File: src/rtl/qspim_sck_gen.sv
// SPI serial-clock generator for the QSPI master. It produces bursts of N SCK cycles
// with a per-chip-select period and mode, plus registered edge, shift and sample strobes.
module qspim_sck_gen #(
  parameter int CNT_W  = 8,
  parameter int NUM_CS = 4,
  parameter int CYC_W  = 6,
  localparam int CS_W  = (NUM_CS > 1) ? $clog2(NUM_CS) : 1
) (
  input  logic                    clk,
  input  logic                    rstn,
  input  logic [NUM_CS*CNT_W-1:0] cfg_sck_period,
  input  logic [NUM_CS-1:0]       cfg_cpol,
  input  logic [NUM_CS-1:0]       cfg_cpha,
  input  logic [CS_W-1:0]         cs_sel,
  input  logic [CYC_W-1:0]        burst_cycles,
  input  logic                    start,
  input  logic                    sck_stall,
  input  logic                    abort,
  output logic                    busy,
  output logic                    done,
  output logic                    spi_clk,
  output logic                    spi_rise,
  output logic                    spi_fall,
  output logic                    spi_shift,
  output logic                    spi_sample,
  output logic                    spi_last
);

  localparam logic [0:0] ST_IDLE = 1'b0;
  localparam logic [0:0] ST_RUN  = 1'b1;

  logic [0:0]       state_q, state_d;
  logic [CNT_W-1:0] cnt_q, cnt_d;
  logic [CNT_W-1:0] per_q, per_d;
  logic [CNT_W-1:0] half_q, half_d;
  logic [CYC_W-1:0] bcnt_q, bcnt_d;
  logic [CYC_W-1:0] ncyc_q, ncyc_d;
  logic             cpol_q, cpol_d;
  logic             cpha_q, cpha_d;
  logic             clk_q, clk_d;
  logic             rise_q, rise_d;
  logic             fall_q, fall_d;
  logic             shift_q, shift_d;
  logic             sample_q, sample_d;
  logic             last_q, last_d;
  logic             done_q, done_d;

  logic [CNT_W-1:0] sel_per;
  logic             sel_cpol;
  logic             sel_cpha;
  logic [CNT_W-1:0] cnt_inc;
  logic             lead_ev;
  logic             trail_ev;

  // Slot lookup; an out-of-range cs_sel falls back to slot 0.
  always_comb begin
    sel_per  = cfg_sck_period[CNT_W-1:0];
    sel_cpol = cfg_cpol[0];
    sel_cpha = cfg_cpha[0];
    for (int i = 1; i < NUM_CS; i++) begin
      if (cs_sel == CS_W'(i)) begin
        sel_per  = cfg_sck_period[i*CNT_W +: CNT_W];
        sel_cpol = cfg_cpol[i];
        sel_cpha = cfg_cpha[i];
      end
    end
    if (sel_per < CNT_W'(2)) begin
      sel_per = CNT_W'(2);
    end
  end

  assign cnt_inc = cnt_q + CNT_W'(1);

  always_comb begin
    state_d  = state_q;
    cnt_d    = cnt_q;
    per_d    = per_q;
    half_d   = half_q;
    bcnt_d   = bcnt_q;
    ncyc_d   = ncyc_q;
    cpol_d   = cpol_q;
    cpha_d   = cpha_q;
    clk_d    = clk_q;
    rise_d   = 1'b0;
    fall_d   = 1'b0;
    shift_d  = 1'b0;
    sample_d = 1'b0;
    last_d   = 1'b0;
    done_d   = 1'b0;
    lead_ev  = 1'b0;
    trail_ev = 1'b0;

    case (state_q)
      ST_IDLE: begin
        clk_d = sel_cpol;
        if (start && !abort) begin
          state_d = ST_RUN;
          per_d   = sel_per;
          half_d  = sel_per >> 1;
          cpol_d  = sel_cpol;
          cpha_d  = sel_cpha;
          ncyc_d  = burst_cycles;
          bcnt_d  = '0;
          cnt_d   = CNT_W'(1);
          // The start cycle counts as the first phase step, so H=1 fires immediately.
          lead_ev = ((sel_per >> 1) == CNT_W'(1));
        end
      end
      default: begin
        if (abort) begin
          state_d = ST_IDLE;
          clk_d   = cpol_q;
          cnt_d   = '0;
          bcnt_d  = '0;
        end else if (last_q) begin
          state_d = ST_IDLE;
          clk_d   = cpol_q;
          done_d  = 1'b1;
          cnt_d   = '0;
          bcnt_d  = '0;
        end else begin
          // An edge already announced by a pulse still completes during a stall.
          if (rise_q) clk_d = 1'b1;
          if (fall_q) clk_d = 1'b0;
          if (!sck_stall) begin
            lead_ev = (cnt_inc == half_q);
            if (cnt_inc == per_q) begin
              trail_ev = 1'b1;
              cnt_d    = '0;
            end else begin
              cnt_d = cnt_inc;
            end
          end
        end
      end
    endcase

    if (lead_ev) begin
      rise_d   = ~cpol_d;
      fall_d   = cpol_d;
      shift_d  = cpha_d;
      sample_d = ~cpha_d;
    end
    if (trail_ev) begin
      rise_d   = cpol_d;
      fall_d   = ~cpol_d;
      shift_d  = ~cpha_d;
      sample_d = cpha_d;
      last_d   = (bcnt_q == ncyc_q);
      bcnt_d   = bcnt_q + CYC_W'(1);
    end
  end

  always_ff @(posedge clk or negedge rstn) begin
    if (!rstn) begin
      state_q  <= ST_IDLE;
      cnt_q    <= '0;
      per_q    <= '0;
      half_q   <= '0;
      bcnt_q   <= '0;
      ncyc_q   <= '0;
      cpol_q   <= 1'b0;
      cpha_q   <= 1'b0;
      clk_q    <= 1'b1;
      rise_q   <= 1'b0;
      fall_q   <= 1'b0;
      shift_q  <= 1'b0;
      sample_q <= 1'b0;
      last_q   <= 1'b0;
      done_q   <= 1'b0;
    end else begin
      state_q  <= state_d;
      cnt_q    <= cnt_d;
      per_q    <= per_d;
      half_q   <= half_d;
      bcnt_q   <= bcnt_d;
      ncyc_q   <= ncyc_d;
      cpol_q   <= cpol_d;
      cpha_q   <= cpha_d;
      clk_q    <= clk_d;
      rise_q   <= rise_d;
      fall_q   <= fall_d;
      shift_q  <= shift_d;
      sample_q <= sample_d;
      last_q   <= last_d;
      done_q   <= done_d;
    end
  end

  assign busy       = (state_q == ST_RUN);
  assign done       = done_q;
  assign spi_clk    = clk_q;
  assign spi_rise   = rise_q;
  assign spi_fall   = fall_q;
  assign spi_shift  = shift_q;
  assign spi_sample = sample_q;
  assign spi_last   = last_q;

endmodule

File: config.mk
export PLATFORM = ihp-sg13g2
export DESIGN_NAME = qspim_sck_gen
export DESIGN_NICKNAME = d
export VERILOG_FILES = /design/src/rtl/qspim_sck_gen.sv
export SDC_FILE = /design/constraint.sdc
export NUM_CORES = 1
export LEC_CHECK = 0
export BUFFER_PORTS_ARGS = -buffer_cell sg13g2_buf_2
export CAP_MARGIN = 0
export CORE_MARGIN = 35
export CORE_UTILIZATION = 25
export DETAILED_ROUTE_END_ITERATION = 16
export PLACE_DENSITY_LB_ADDON = 0.15
export SYNTH_ARGS = -nofsm -noshare
export SYNTH_HDL_FRONTEND = slang
export SYNTH_SLANG_ARGS = --single-unit
export TNS_END_PERCENT = 1
File: constraint.sdc
create_clock -name clk -period 1.45 [get_ports clk]
set_input_delay 0.29 -clock clk [delete_from_list [all_inputs] [get_ports clk]]
set_output_delay 0.29 -clock clk [all_outputs]
set_load 0.01 [all_outputs]
File: ihp-sg13g2_excerpts/config.mk
# From ihp-sg13g2/config.mk (excerpt)
# A value set with ?= is a default, which the design's own settings replace.
export DONT_USE_CELLS += \
sg13g2_lgcp_1 \
sg13g2_sighold \
sg13g2_slgcp_1 \
sg13g2_dfrbp_2
export CORE_MARGIN ?= 17.5
export PLACE_DENSITY ?= 0.65
export MIN_ROUTING_LAYER    ?= Metal2
export MAX_ROUTING_LAYER    ?= Metal5
File: ihp-sg13g2_excerpts/tech.lef
# From ihp-sg13g2/lef/sg13g2_tech.lef (excerpt)
LAYER Metal2
  TYPE ROUTING ;
  DIRECTION VERTICAL ;
  PITCH 0.48 ;
  WIDTH 0.20 ;
END Metal2
LAYER Metal3
  TYPE ROUTING ;
  DIRECTION HORIZONTAL ;
  PITCH 0.42 ;
  WIDTH 0.20 ;
END Metal3
LAYER Metal4
  TYPE ROUTING ;
  DIRECTION VERTICAL ;
  PITCH 0.48 ;
  WIDTH 0.20 ;
END Metal4
LAYER Metal5
  TYPE ROUTING ;
  DIRECTION HORIZONTAL ;
  PITCH 0.42 ;
  WIDTH 0.20 ;
END Metal5
# From ihp-sg13g2/lef/sg13g2_stdcell.lef (excerpt)
SITE CoreSite
  CLASS CORE ;
  SIZE 0.48 BY 3.78 ;
END CoreSite
File: ihp-sg13g2_excerpts/setRC.tcl
# From ihp-sg13g2/setRC.tcl (excerpt)
# Resistance in kohm and capacitance in pF, per um of wire. Final timing uses extracted values instead.
set_layer_rc -layer Metal2 -resistance 2.53519E-03 -capacitance 1.69121E-04
set_layer_rc -layer Metal3 -resistance 1.54329E-03 -capacitance 1.82832E-04
set_layer_rc -layer Metal4 -resistance 6.31424E-04 -capacitance 1.66454E-04
set_layer_rc -layer Metal5 -resistance 6.84051E-04 -capacitance 8.57431E-05
set_wire_rc -signal -resistance 2.07259E-03 -capacitance 1.73072E-04
set_wire_rc -clock -resistance 2.48603E-03 -capacitance 1.44812E-04
File: ihp-sg13g2_excerpts/cells.lib
/* Excerpt of the cell library that the flow read, with its values unchanged. It holds, for a
   selection of cell families, the type with the most instances after synthesis of run 1. It also
   covers part of the worst setup path after layout of run 1. Some of that path's arcs have their
   delay table, with only the index points near the path's slews and loads. Where several tables fit
   an arc's edges, the slowest sets its delay; tables that set no delay on this path are left out.
   Other cells, attributes and tables are omitted. */
/* ihp-sg13g2/lib/sg13g2_stdcell_typ_1p20V_25C.lib */
library (sg13g2_stdcell_typ_1p20V_25C) {
  delay_model : table_lookup;
  capacitive_load_unit (1,pf);
  leakage_power_unit : "1pW";
  time_unit : "1ns";
  voltage_unit : "1V";
  nom_temperature : 25;
  nom_voltage : 1.2;
  operating_conditions (sg13g2_stdcell_typ_1p20V_25C) {
    process : 1;
    temperature : 25;
    voltage : 1.2;
  }
  lu_table_template (TIMING_DELAY_7x7ds1) {
    variable_1 : input_net_transition;
    variable_2 : total_output_net_capacitance;
  }
  cell (sg13g2_a21oi_2) {
    area : 14.5152;
    pin (Y) {
      direction : "output";
      function : "!((A1*A2)+B1)";
      max_capacitance : 0.6;
      timing () {
        related_pin : "A2";
        timing_sense : negative_unate;
        timing_type : combinational;
        cell_fall (TIMING_DELAY_7x7ds1) {
          index_1 ("0.0186, 0.0966");
          index_2 ("0.001, 0.0468, 0.078");
          values ( \
            "0.0407251, 0.137925, 0.202065", \
            "0.0687005, 0.175312, 0.239961" \
          );
        }
      }
    }
    pin (A1) {
      direction : "input";
      capacitance : 0.00581304;
    }
    pin (A2) {
      direction : "input";
      capacitance : 0.00608028;
    }
    pin (B1) {
      direction : "input";
      capacitance : 0.00564011;
    }
  }
  cell (sg13g2_buf_1) {
    area : 7.2576;
    pin (X) {
      direction : "output";
      function : "A";
      max_capacitance : 0.3;
      timing () {
        related_pin : "A";
        timing_sense : positive_unate;
        timing_type : combinational;
        cell_rise (TIMING_DELAY_7x7ds1) {
          index_1 ("0.0186, 0.0966");
          index_2 ("0.001, 0.0234");
          values ( \
            "0.0497009, 0.115315", \
            "0.0829743, 0.149228" \
          );
        }
      }
    }
    pin (A) {
      direction : "input";
      capacitance : 0.00226339;
    }
  }
  cell (sg13g2_dfrbpq_1) {
    area : 48.9888;
    cell_leakage_power : 510.516;
    pin (Q) {
      direction : "output";
      function : "IQ";
      max_capacitance : 0.3;
    }
    pin (CLK) {
      direction : "input";
      capacitance : 0.00276968;
    }
    pin (D) {
      direction : "input";
      capacitance : 0.00141962;
    }
    pin (RESET_B) {
      direction : "input";
      capacitance : 0.00508666;
    }
    ff (IQ,IQN) {
      clear : "RESET_B'";
      clocked_on : "CLK";
      next_state : "D";
    }
  }
  cell (sg13g2_dfrbpq_2) {
    area : 50.8032;
    pin (Q) {
      direction : "output";
      function : "IQ";
      max_capacitance : 0.6;
      timing () {
        related_pin : "CLK";
        timing_sense : non_unate;
        timing_type : rising_edge;
        cell_fall (TIMING_DELAY_7x7ds1) {
          index_1 ("0.0186, 0.0966");
          index_2 ("0.001, 0.0468");
          values ( \
            "0.166796, 0.229169", \
            "0.204373, 0.266674" \
          );
        }
      }
    }
    pin (CLK) {
      direction : "input";
      capacitance : 0.00277906;
    }
    pin (D) {
      direction : "input";
      capacitance : 0.00142328;
    }
    pin (RESET_B) {
      direction : "input";
      capacitance : 0.00513072;
    }
    ff (IQ,IQN) {
      clear : "RESET_B'";
      clocked_on : "CLK";
      next_state : "D";
    }
  }
  cell (sg13g2_mux2_1) {
    area : 18.144;
    cell_leakage_power : 246.339;
    pin (X) {
      direction : "output";
      function : "(!S*A0)+(S*A1)";
      max_capacitance : 0.3;
    }
    pin (A0) {
      direction : "input";
      capacitance : 0.00278055;
    }
    pin (A1) {
      direction : "input";
      capacitance : 0.00288461;
    }
    pin (S) {
      direction : "input";
      capacitance : 0.00505031;
    }
  }
  cell (sg13g2_nand2_1) {
    area : 7.2576;
    cell_leakage_power : 81.2456;
    pin (Y) {
      direction : "output";
      function : "!(A*B)";
      max_capacitance : 0.3;
    }
    pin (A) {
      direction : "input";
      capacitance : 0.00288593;
    }
    pin (B) {
      direction : "input";
      capacitance : 0.00297812;
    }
  }
  cell (sg13g2_nand3_1) {
    area : 9.072;
    pin (Y) {
      direction : "output";
      function : "!(A*B*C)";
      max_capacitance : 0.3;
      timing () {
        related_pin : "C";
        timing_sense : negative_unate;
        timing_type : combinational;
        cell_rise (TIMING_DELAY_7x7ds1) {
          index_1 ("0.0186, 0.0966");
          index_2 ("0.001, 0.0234");
          values ( \
            "0.0313866, 0.0958941", \
            "0.0617536, 0.139592" \
          );
        }
      }
    }
    pin (A) {
      direction : "input";
      capacitance : 0.00287977;
    }
    pin (B) {
      direction : "input";
      capacitance : 0.00300949;
    }
    pin (C) {
      direction : "input";
      capacitance : 0.00297917;
    }
  }
  cell (sg13g2_o21ai_1) {
    area : 9.072;
    cell_leakage_power : 126.64;
    pin (Y) {
      direction : "output";
      function : "!((A1+A2)*B1)";
      max_capacitance : 0.3;
      timing () {
        related_pin : "B1";
        timing_sense : negative_unate;
        timing_type : combinational;
        when : "(!A1 * A2)";
        cell_rise (TIMING_DELAY_7x7ds1) {
          index_1 ("0.0186, 0.0966, 0.174");
          index_2 ("0.001, 0.0234");
          values ( \
            "0.0262113, 0.103863", \
            "0.049992, 0.147256", \
            "0.0625123, 0.18345" \
          );
        }
      }
    }
    pin (A1) {
      direction : "input";
      capacitance : 0.00337155;
    }
    pin (A2) {
      direction : "input";
      capacitance : 0.0033406;
    }
    pin (B1) {
      direction : "input";
      capacitance : 0.00320963;
    }
  }
}
* Word level (Yosys, flattened, before mapping)
Index checks and enable logic that the tools add are counted.
** Word-level totals
- Bits in registers :: 45
- Latch bits :: 0
- Memory bits (writable) :: 0
- ROM bits :: 0
- Output and inout bits :: 8
- Word-level logic and storage cells :: 94
- Memories kept :: 0
** Cells by class
- Add/sub/neg operators :: 2
- Multipliers :: 0
- Divide/modulo/power cells :: 0
- Order comparisons :: 1
- Eq/ne operators :: 10
- Shift-type cells :: 0
- Multiplexer cells :: 56
- Bitwise operators :: 3
- Reductions and logical operators :: 7
** Operator list (count)
- $mux W8 :: 10
- $mux W1 :: 41
- $mux W6 :: 5
- $add A8 B1 Y8 const B :: 1
- $eq A8 B7 Y1 :: 1
- $eq A8 B8 Y1 :: 1
- $lt A8 B2 Y1 const B :: 1
- $eq A7 B1 Y1 const B :: 1
- $add A6 B1 Y6 const B :: 1
- $eq A6 B6 Y1 :: 1
- $reduce_and A2 Y1 :: 3
- $ne A5 B2 Y1 const B :: 1
- $eq A2 B2 Y1 const B :: 2
- $ne A4 B2 Y1 const B :: 1
- $ne A4 B3 Y1 const B :: 1
- $not A1 Y1 :: 3
- $reduce_bool A3 Y1 :: 1
- $eq A2 B1 Y1 const B :: 1
- $reduce_bool A2 Y1 :: 1
- $logic_and A1 B1 Y1 :: 1
- $logic_not A1 Y1 :: 1

* Depth between registers and ports, before layout
Gate-level depths: netlist of run 1.
- Word-level depth :: 11
- Gate-level depth with buffers :: 10
- Mapped depth without buffers :: 7

* Worst setup path before layout of run 1
Ideal clock, no wire load.
- Path type :: register -> register
- From :: register cnt_q[2]
- To :: register last_q (netlist: spi_last)
- Setup time :: 0.135 ns
- Arrival :: 1.297 ns
- Data required time :: 1.315 ns
- Setup slack :: 0.018 ns
- Cell stages (with the launch flop) :: 11
- Period minus slack after synthesis :: 1.432 ns
- Path through :: dfrbpq_1 > buf_16 > and4_1 > buf_8 > nand2_2 > nor4_1 > or4_2 > and3_1 > buf_8 > inv_2 > nor4_2
** Between the ends
- Longest elaborated chain between the ends :: 8
** RTL lines
- start, declared :: line 33 : logic [CNT_W-1:0] cnt_q, cnt_d;
- start signal, assigned :: line 173 : cnt_q <= cnt_d;
- $add A8 B1 Y8 :: line 72 : assign cnt_inc = cnt_q + CNT_W'(1);
- $eq A8 B8 Y1 :: line 127 : if (cnt_inc == per_q) begin
- $mux W1 :: line 127
- $mux W1 :: line 125 : if (!sck_stall) begin
- $mux W1 :: line 115 : end else if (last_q) begin
- $mux W1 :: line 110 : if (abort) begin
- $mux W1 :: line 93 : case (state_q)
- $mux W1 :: line 144 : if (trail_ev) begin
- named net last_d :: line 45 : logic last_q, last_d;
- end signal, assigned :: line 185 : last_q <= last_d;
- end, declared :: line 45
The timed path passes the listed nets, and every way through them passes these cells.
A chain may end at the register's enable or synchronous reset.

* Worst setup path after layout of run 1
- From :: register cnt_q[1]
- To :: register cnt_q[5]
** Between the ends
- Longest elaborated chain between the ends :: 7
** RTL lines (line)
- $add A8 B1 Y8 * :: 72
- $eq A8 B8 Y1 :: 127
- $mux W8 * :: 127
- $mux W8 * :: 125
- $mux W8 * :: 115
- $mux W8 * :: 110
- $mux W8 * :: 93
Every way passes the cells marked *; elsewhere a longest branch is shown, timed or not. The select of a mux whose other input is x is not followed.

* The excerpt's cells in the synthesized netlist of run 1
** Cells by type
- dfrbpq_1 :: count 38, area 1861.6 sq um
- o21ai_1 :: count 29, area 263.1 sq um
- nand2_1 :: count 28, area 203.2 sq um
- mux2_1 :: count 17, area 308.4 sq um
- nand3_1 :: count 14, area 127.0 sq um
- buf_1 :: count 7, area 50.8 sq um
- a21oi_2 :: count 2, area 29.0 sq um
- types not in the excerpt (27) :: count 142, area 1794.3 sq um
- all cells :: count 277, area 4637.5 sq um

* Slew, load and delay along the final worst setup path of run 1
With extracted wires. A load is pins plus wire; the timer also models wire resistance, so a delay can differ from the table's value at that load.
** Start of the path
- Path type :: register -> register
- Clock arrival at the launching flip-flop :: 0.2244 ns
** Arc by arc
- dfrbpq_2 :: timing arc CLK->Q, transitions rise->fall, wire delay to the input 0.0000 ns, input transition 0.0411 ns, fanout 3, output load 0.0208 pF, cell delay 0.2044 ns
- buf_8 :: timing arc A->X, transitions fall->fall, wire delay to the input 0.0004 ns, input transition 0.0445 ns, fanout 6, output load 0.0304 pF, cell delay 0.0856 ns
- nand3_1 :: timing arc C->Y, transitions fall->rise, wire delay to the input 0.0005 ns, input transition 0.0270 ns, fanout 5, output load 0.0183 pF, cell delay 0.0854 ns
- buf_1 :: timing arc A->X, transitions rise->rise, wire delay to the input 0.0002 ns, input transition 0.0914 ns, fanout 1, output load 0.0056 pF, cell delay 0.0942 ns
- buf_1 :: timing arc A->X, transitions rise->rise, wire delay to the input 0.0001 ns, input transition 0.0343 ns, fanout 1, output load 0.0056 pF, cell delay 0.0699 ns
- nand3_1 :: timing arc B->Y, transitions rise->fall, wire delay to the input 0.0001 ns, input transition 0.0325 ns, fanout 1, output load 0.0036 pF, cell delay 0.0741 ns
- a221oi_1 :: timing arc B2->Y, transitions fall->rise, wire delay to the input 0.0000 ns, input transition 0.0714 ns, fanout 2, output load 0.0084 pF, cell delay 0.1931 ns
- buf_2 :: timing arc A->X, transitions rise->rise, wire delay to the input 0.0001 ns, input transition 0.1692 ns, fanout 2, output load 0.0104 pF, cell delay 0.1312 ns
- a21oi_2 :: timing arc A2->Y, transitions rise->fall, wire delay to the input 0.0001 ns, input transition 0.0384 ns, fanout 5, output load 0.0290 pF, cell delay 0.1087 ns
- buf_8 :: timing arc A->X, transitions fall->fall, wire delay to the input 0.0002 ns, input transition 0.1034 ns, fanout 8, output load 0.0417 pF, cell delay 0.1168 ns
- buf_8 :: timing arc A->X, transitions fall->fall, wire delay to the input 0.0009 ns, input transition 0.0327 ns, fanout 2, output load 0.0086 pF, cell delay 0.0724 ns
- o21ai_1 :: timing arc B1->Y, transitions fall->rise, wire delay to the input 0.0001 ns, input transition 0.0194 ns, fanout 1, output load 0.0045 pF, cell delay 0.0386 ns
- nand2_1 :: timing arc B->Y, transitions rise->fall, wire delay to the input 0.0000 ns, input transition 0.0813 ns, fanout 1, output load 0.0026 pF, cell delay 0.0620 ns
** At the end point
- Arrival :: 1.5634 ns
- Data required time :: 1.5620 ns
- Setup slack :: -0.0015 ns

==> impl_metrics.ini, run 1 <==
[outcome]
run_status = complete, but fails checks
failed_checks = setup timing

[logic_synthesis]
synth_area_leader_cell = dfrbpq_1
synth.cell_area_sq_mm = 0.00464
yosys.cell_count.top_type = dfrbpq_1
synth-seq-area-share = 0.401
most_instantiated_cells_after_synthesis = dfrbpq_1 (38), o21ai_1 (29), nand2_1 (28)
synth_seq_cells = 38
yosys_warnings = 1
yosys.area.top_type_share = 0.401
post_synth_main_area_contributors = dfrbpq_1 (40%), mux4_1 (8.2%), mux2_1 (6.7%)
synthFlopType = dfrbpq_1
synthCells = 277
post_synth_num_cell_types = 34
synth_area_per_cell_sq_um = 16.7
synth.net_count = 330

[worst_setup_path]
setup.worst_path.start_class = register
r2r.worst_path.cells = 12
cp.required_ns = 1.56
setup.worst_path.end_class = register
timing.setup.critical_path_class = register to register
arrival_ns = 1.56
critical_path.max_fanout = 8

[detailed_routing]
wl_mm = 11.3
final_antenna_net_count = 0
first_iter_violations = 86
drt_pass1_iterations = 4
drc = 0
final_routed_wire_length_divided_by_cell_count_um = 28.1
routed-via-count = 2256
viasPerCell = 5.63

[sta]
fmax_mhz = 689
hold_violations = 0
worst-slew-pin-transition_ns = 0.237
timing.final.max_slew_violations = 0
clock_skew_ns = 0.00316
final-setup-viol-count = 1
holdWs_ns = 0.257
rsz0062_at_grt = yes
finalWorstSetupSlack_ns = -0.00146
drv_fanout = 0
finalWorstPathRequiredPeriod_ns = 1.45
final_min_period_over_clock_period = 1.00
slew_headroom = 0.906

[power]
power_share_of_the_clock_group = 0.178
share_of_total_power_in_sequential_cells = 0.606
pwr-share-comb = 0.216
switching_share = 0.216
static-leakage-power_nw = 787
irDropWorstVdd_uv = 7020
power.switching_w = 0.000589
power.density_mw_per_mm2 = 471
internal_power_w = 0.00213

[floorplanning]
coreArea_sq_mm = 0.0180
io-pin-count = 61
core.rowCount = 35
chipWidth_um = 206
die_h_um = 206
floorplan.initialDensity = 0.258
floorplan.die_area_sq_mm = 0.0425
floorplan.tapcells = 0

[finish]
nNetsFinal = 454
regArea_sq_mm = 0.00187
fill_cells = 1218
syn_to_final_growth_pct = 24.7
fraction_of_final_layout_cells_sized_beyond_drive_strength_1 = 0.254
design_area_sq_mm = 0.00578
multi_input_area_sq_mm = 0.00246
antennaDiodeCount = 0
final_cell_count_no_fill = 401

[cts]
worst_skew_pair.late_latency_ns = 0.23
cts_htree_levels = 3
tritoncts.num_buffers = 9
numClockSinks = 38
tritoncts = built
clock_tree.root_cell = buf_4
clk_path_buf_depth = 2
cts.reportedPaths.clkPinSlew_ns = 0.04
cts_hold_buf = 0

[run]
max_cap_viol_count = 0

[hold_path]
min_delay_path_depth = 2
min_path_type = input pin to register

[place]
postPlaceCellArea_sq_mm = 0.00549
placement.io_buffers = 60
routabilityCongestion = 0.557
place_hpwl_mm = 9.43
place.detailed.instances = 381
place_worst_setup_slack_ns = -0.0688

[global_routing]
grt_max_degree = 9
grt.overflow.total = 0
number_of_global_route_vias_before_repair = 2424
track_usage = 0.0358
grt_pass1_wl_mm = 17.0
grt_antenna_before_repair = 0
[timing repair]
action,in CTS,in global routing
setup endpoints to repair,17,18
pin swaps,15,8
endpoints found under the hold margin,0,0
resized for setup,12,4
setup buffers,8,1
gates cloned,0,0
[cells in the final DEF (no fill, tap or decap), types with 9 or more instances in the layout]
master	count
xnor2_1	9
a21oi_1	12
nor2_1	17
mux2_1	17
inv_1	15
dfrbpq_1	36
nand2_1	27
buf_1	50
buf_2	69
o21ai_1	29
buf_4	13
nand3_1	14
mux4_1	10
[sequential cells by signal, summed over array words and instances, names as in the netlist]
signal	flops
spi_fall	1
cnt_q	8
busy	1
bcnt_q	6
cpol_q	1
spi_shift	1
done	1
spi_clk	1
cpha_q	1
spi_last	1
ncyc_q	6
spi_rise	1
per_q	8
spi_sample	1
[layer usage]
layer | global-route usage | vias to the layer above | wire [um]
Metal1 | - | 1281 | -
Metal2 | 0.0862 | 969 | 5950
Metal3 | 0.0597 | 6 | 5320
Metal4 | 0 | 0 | 9
Metal5 | 0 | - | 0
[power by group through the flow]
stage	combinational (W)	clock (W)	sequential [W]
floorplan	0.000358	0	0.00164
global placement	0.000566	0	0.00166
detailed placement	0.000567	0	0.00166
CTS	0.000586	0.000506	0.00165
global route	0.000649	0.000549	0.00166
finish	0.000590	0.000484	0.00165
[cell families (layout without fill, tap and decap cells)]
kind of cell | after synthesis | after routing | share of synthesized area
AO/OA/AOI/OAI | 52 | 52 | 0.111
XOR/XNOR | 14 | 14 | 0.0438
buffers and inverters | 31 | 155 | 0.0720
flip-flops | 38 | 38 | 0.401
multiplexers | 27 | 27 | 0.149
AND/OR/NAND/NOR | 115 | 115 | 0.223
[final cells by class]
cell class | count | share of cell area
Clock inverter | 2 | 0.00188
Clock buffer | 9 | 0.0226
Sequential cell | 38 | 0.323
Inverter | 14 | 0.0135
Timing Repair Buffer | 130 | 0.213
Multi-Input combinational cell | 208 | 0.426
[critical path, cell delays in order (launching register included)]
cell	delay, ns
dfrbpq_2	0.20
buf_8	0.09
nand3_1	0.09
buf_1	0.09
buf_1	0.07
nand3_1	0.07
a221oi_1	0.19
buf_2	0.13
a21oi_2	0.11
buf_8	0.12
buf_8	0.07
o21ai_1	0.04
nand2_1	0.06
[metrics by stage]
stage	util	setup TNS, ns	total power, W
final	0.322	-0.00146	0.00272
after global routing	0.322	-1.68	0.00286
after CTS	0.320	-0.0135	0.00274
after detailed placement	0.305	-0.634	0.00223
after global placement	0.305	-0.203	0.00223
after floorplan	-	0	0.00200
[final timing paths]
path / start / end / slack [ns]
max: cnt_q[1]$_DFFE_PN0P_ / cnt_q[5]$_DFFE_PN0P_ / -0.001
min: burst_cycles[5] / ncyc_q[5]$_DFFE_PN0P_ / 0.26
max reg2reg: cnt_q[1]$_DFFE_PN0P_ / cnt_q[5]$_DFFE_PN0P_ / -0.001
min reg2reg: spi_last$_DFF_PN0_ / done$_DFF_PN0_ / 0.30
max in group asynchronous: rstn / spi_shift$_DFF_PN0_ / 0.78
min in group asynchronous: rstn / per_q[6]$_DFFE_PN0P_ / 0.33
(Power assumes the default switching activity.)
==> run 2: changes to the inputs <==
--- a/config.mk
+++ b/config.mk
@@ -7,6 +7,7 @@
 export LEC_CHECK = 0
 export BUFFER_PORTS_ARGS = -buffer_cell sg13g2_buf_2
 export CAP_MARGIN = 0
+export CORE_ASPECT_RATIO = 2
 export CORE_MARGIN = 35
 export CORE_UTILIZATION = 25
 export DETAILED_ROUTE_END_ITERATION = 16
==> run 2 against run 1 <==
Compared with the run above: the flow now finishes without violations; first-iteration DRC count increased by 16%; sequential cell count unchanged; largest cell class unchanged; sequential power about the same; sequential share of layout area decreased by 0.72 points; highest routed layer unchanged; die area increased by 2.7%; non-clock buffer count increased by 10.
==> impl_metrics.ini, run 2 (same netlist as run 1, synthesis figures left out) <==
[cts]
cts_hold_buf = 0
clk_path_buf_depth = 2
worst_skew_pair.late_latency_ns = 0.18
cts_htree_levels = 3
tritoncts = built
tritoncts.num_buffers = 9
clock_tree.root_cell = buf_8
cts.reportedPaths.clkPinSlew_ns = 0.03
numClockSinks = 38

[worst_setup_path]
setup.worst_path.start_class = register
path_cells = buf_8, nand4_1, nor2_1, nor4_1, or4_2, a21oi_2, buf_8, a21oi_1, o21ai_1
critical-path-top-delay-family = simple AND/OR/NAND/NOR gates
setup.worst_path.end_class = register
crit_path_slowest_cell = or4_2
cp_common_cell = buf_8
critical-path-max-stage-delay_ns = 0.22
arrival_ns = 1.49
critical_path.max_fanout = 8
timing.setup.critical_path_class = register to register
cp.required_ns = 1.50
critical_path_buf_inv_count = 2

[power]
irDropWorstVdd_uv = 4170
power.density_mw_per_mm2 = 502
static-leakage-power_nw = 790

[global_routing]
grt_antenna_before_repair = 0
grt.overflow.total = 0
grt_pass1_wl_mm = 17.5
number_of_global_route_vias_before_repair = 2405
grt_max_degree = 9
track_usage = 0.0373

[floorplanning]
floorplan.tapcells = 0
floorplan.die_area_sq_mm = 0.0437
floorplan.initialDensity = 0.256
coreArea_sq_mm = 0.0181
io-pin-count = 61
chipWidth_um = 166
core.rowCount = 50
die_h_um = 263

[sta]
rsz0062_at_grt = yes
timing.final.max_slew_violations = 0
final-setup-viol-count = 0
worst-slew-pin-transition_ns = 0.274
holdWs_ns = 0.302
slew_headroom = 0.891
fmax_mhz = 694
drv_fanout = 0
finalWorstPathRequiredPeriod_ns = 1.44
hold_violations = 0
final_min_period_over_clock_period = 0.993
clock_skew_ns = 0.00299

[finish]
fill_cells = 1236
nNetsFinal = 464
final_common_cell = buf_2
syn_to_final_growth_pct = 27.7
final_cell_count_no_fill = 411
multi_input_area_sq_mm = 0.00247
fraction_of_final_layout_cells_sized_beyond_drive_strength_1 = 0.263
design_area_sq_mm = 0.00592
antennaDiodeCount = 0
regArea_sq_mm = 0.00187
layout_common_cells = buf_2 (75), buf_1 (57), dfrbpq_1 (35)
largest_registers = cnt_q x8, per_q x8

[detailed_routing]
wl_mm = 11.8
first_iter_violations = 100
drt_pass1_iterations = 4
final_routed_wire_length_divided_by_cell_count_um = 28.8
routed-via-count = 2372
viasPerCell = 5.77
drc = 0
final_antenna_net_count = 0

[place]
place.detailed.instances = 391
placement.io_buffers = 60
routabilityCongestion = 0.549
place_hpwl_mm = 9.97
postPlaceCellArea_sq_mm = 0.00552

[run]
max_cap_viol_count = 0

[outcome]
run_status = finished, final reports clean

[hold_path]
min_path_type = input pin to register
run 2: cell count changes in the layout (fill, tap and decap cells not counted), sizes merged:
cell  previous run  this run
buf            139       149
run 2: final cells by class:
cell class | count | share of cell area
multi-input combinational | 208 | 0.418
sequential | 38 | 0.315
timing repair buffer | 140 | 0.215
clock buffer | 9 | 0.0359
inverter | 14 | 0.0138
clock inverter | 2 | 0.00184
run 2: what timing repair did:
| action | CTS | global route |
|---|---|---|
| pin swaps | 10 | 16 |
| setup endpoints to repair | 17 | 19 |
| setup buffers | 6 | 3 |
| resized for setup | 10 | 11 |
run 2: path summary, 6_finish.rpt:
| check | from | endpoint | slack [ns] | depth (start not counted) |
|---|---|---|---|---|
| max | cnt_q[1]$_DFFE_PN0P_ | cnt_q[3]$_DFFE_PN0P_ | 0.01 | 9 |
| min in group asynchronous | rstn | bcnt_q[2]$_DFFE_PN0P_ | 0.36 | 1 |
| min reg2reg | cnt_q[1]$_DFFE_PN0P_ | cnt_q[1]$_DFFE_PN0P_ | 0.32 | 2 |
| max reg2reg | cnt_q[1]$_DFFE_PN0P_ | cnt_q[3]$_DFFE_PN0P_ | 0.01 | 9 |
| max in group asynchronous | rstn | per_q[2]$_DFFE_PN0P_ | 0.72 | 3 |
| min | burst_cycles[1] | ncyc_q[1]$_DFFE_PN0P_ | 0.30 | 2 |
run 2: worst register-to-register path: cells and delay by family, from the launching register on:
kind                   cells  stage delay (ns)
AO/OA/AOI/OAI              3             0.32
buffers and inverters      2             0.23
flip-flops                 1             0.21
AND/OR/NAND/NOR            4             0.56
run 2: metrics by stage:
step	setup TNS (ns)	total power [W]	setup WS, ns	utilization
after global routing	-1.04	0.00311	-0.0972	0.326
after global placement	-0.532	0.00221	-0.0819	0.304
final	0	0.00297	0.00960	0.326
after floorplan	0	0.00200	0.0184	-
after detailed placement	-0.772	0.00221	-0.0942	0.304
after CTS	-0.00372	0.00299	-0.00372	0.321
run 2: layer usage:
metal   up-vias  wire length (um)  GRT usage
Metal1     1300                 -          -
Metal2     1050              6340     0.0950
Metal5        -                 0          0
Metal3       22              5390     0.0583
Metal4        0               110          0
run 2: power breakdown:
part	total, W	internal (W)	switching, W
logic	0.000565	0.000309	0.000256
registers	0.00166	0.00157	0.0000845
clock network	0.000747	0.000459	0.000288
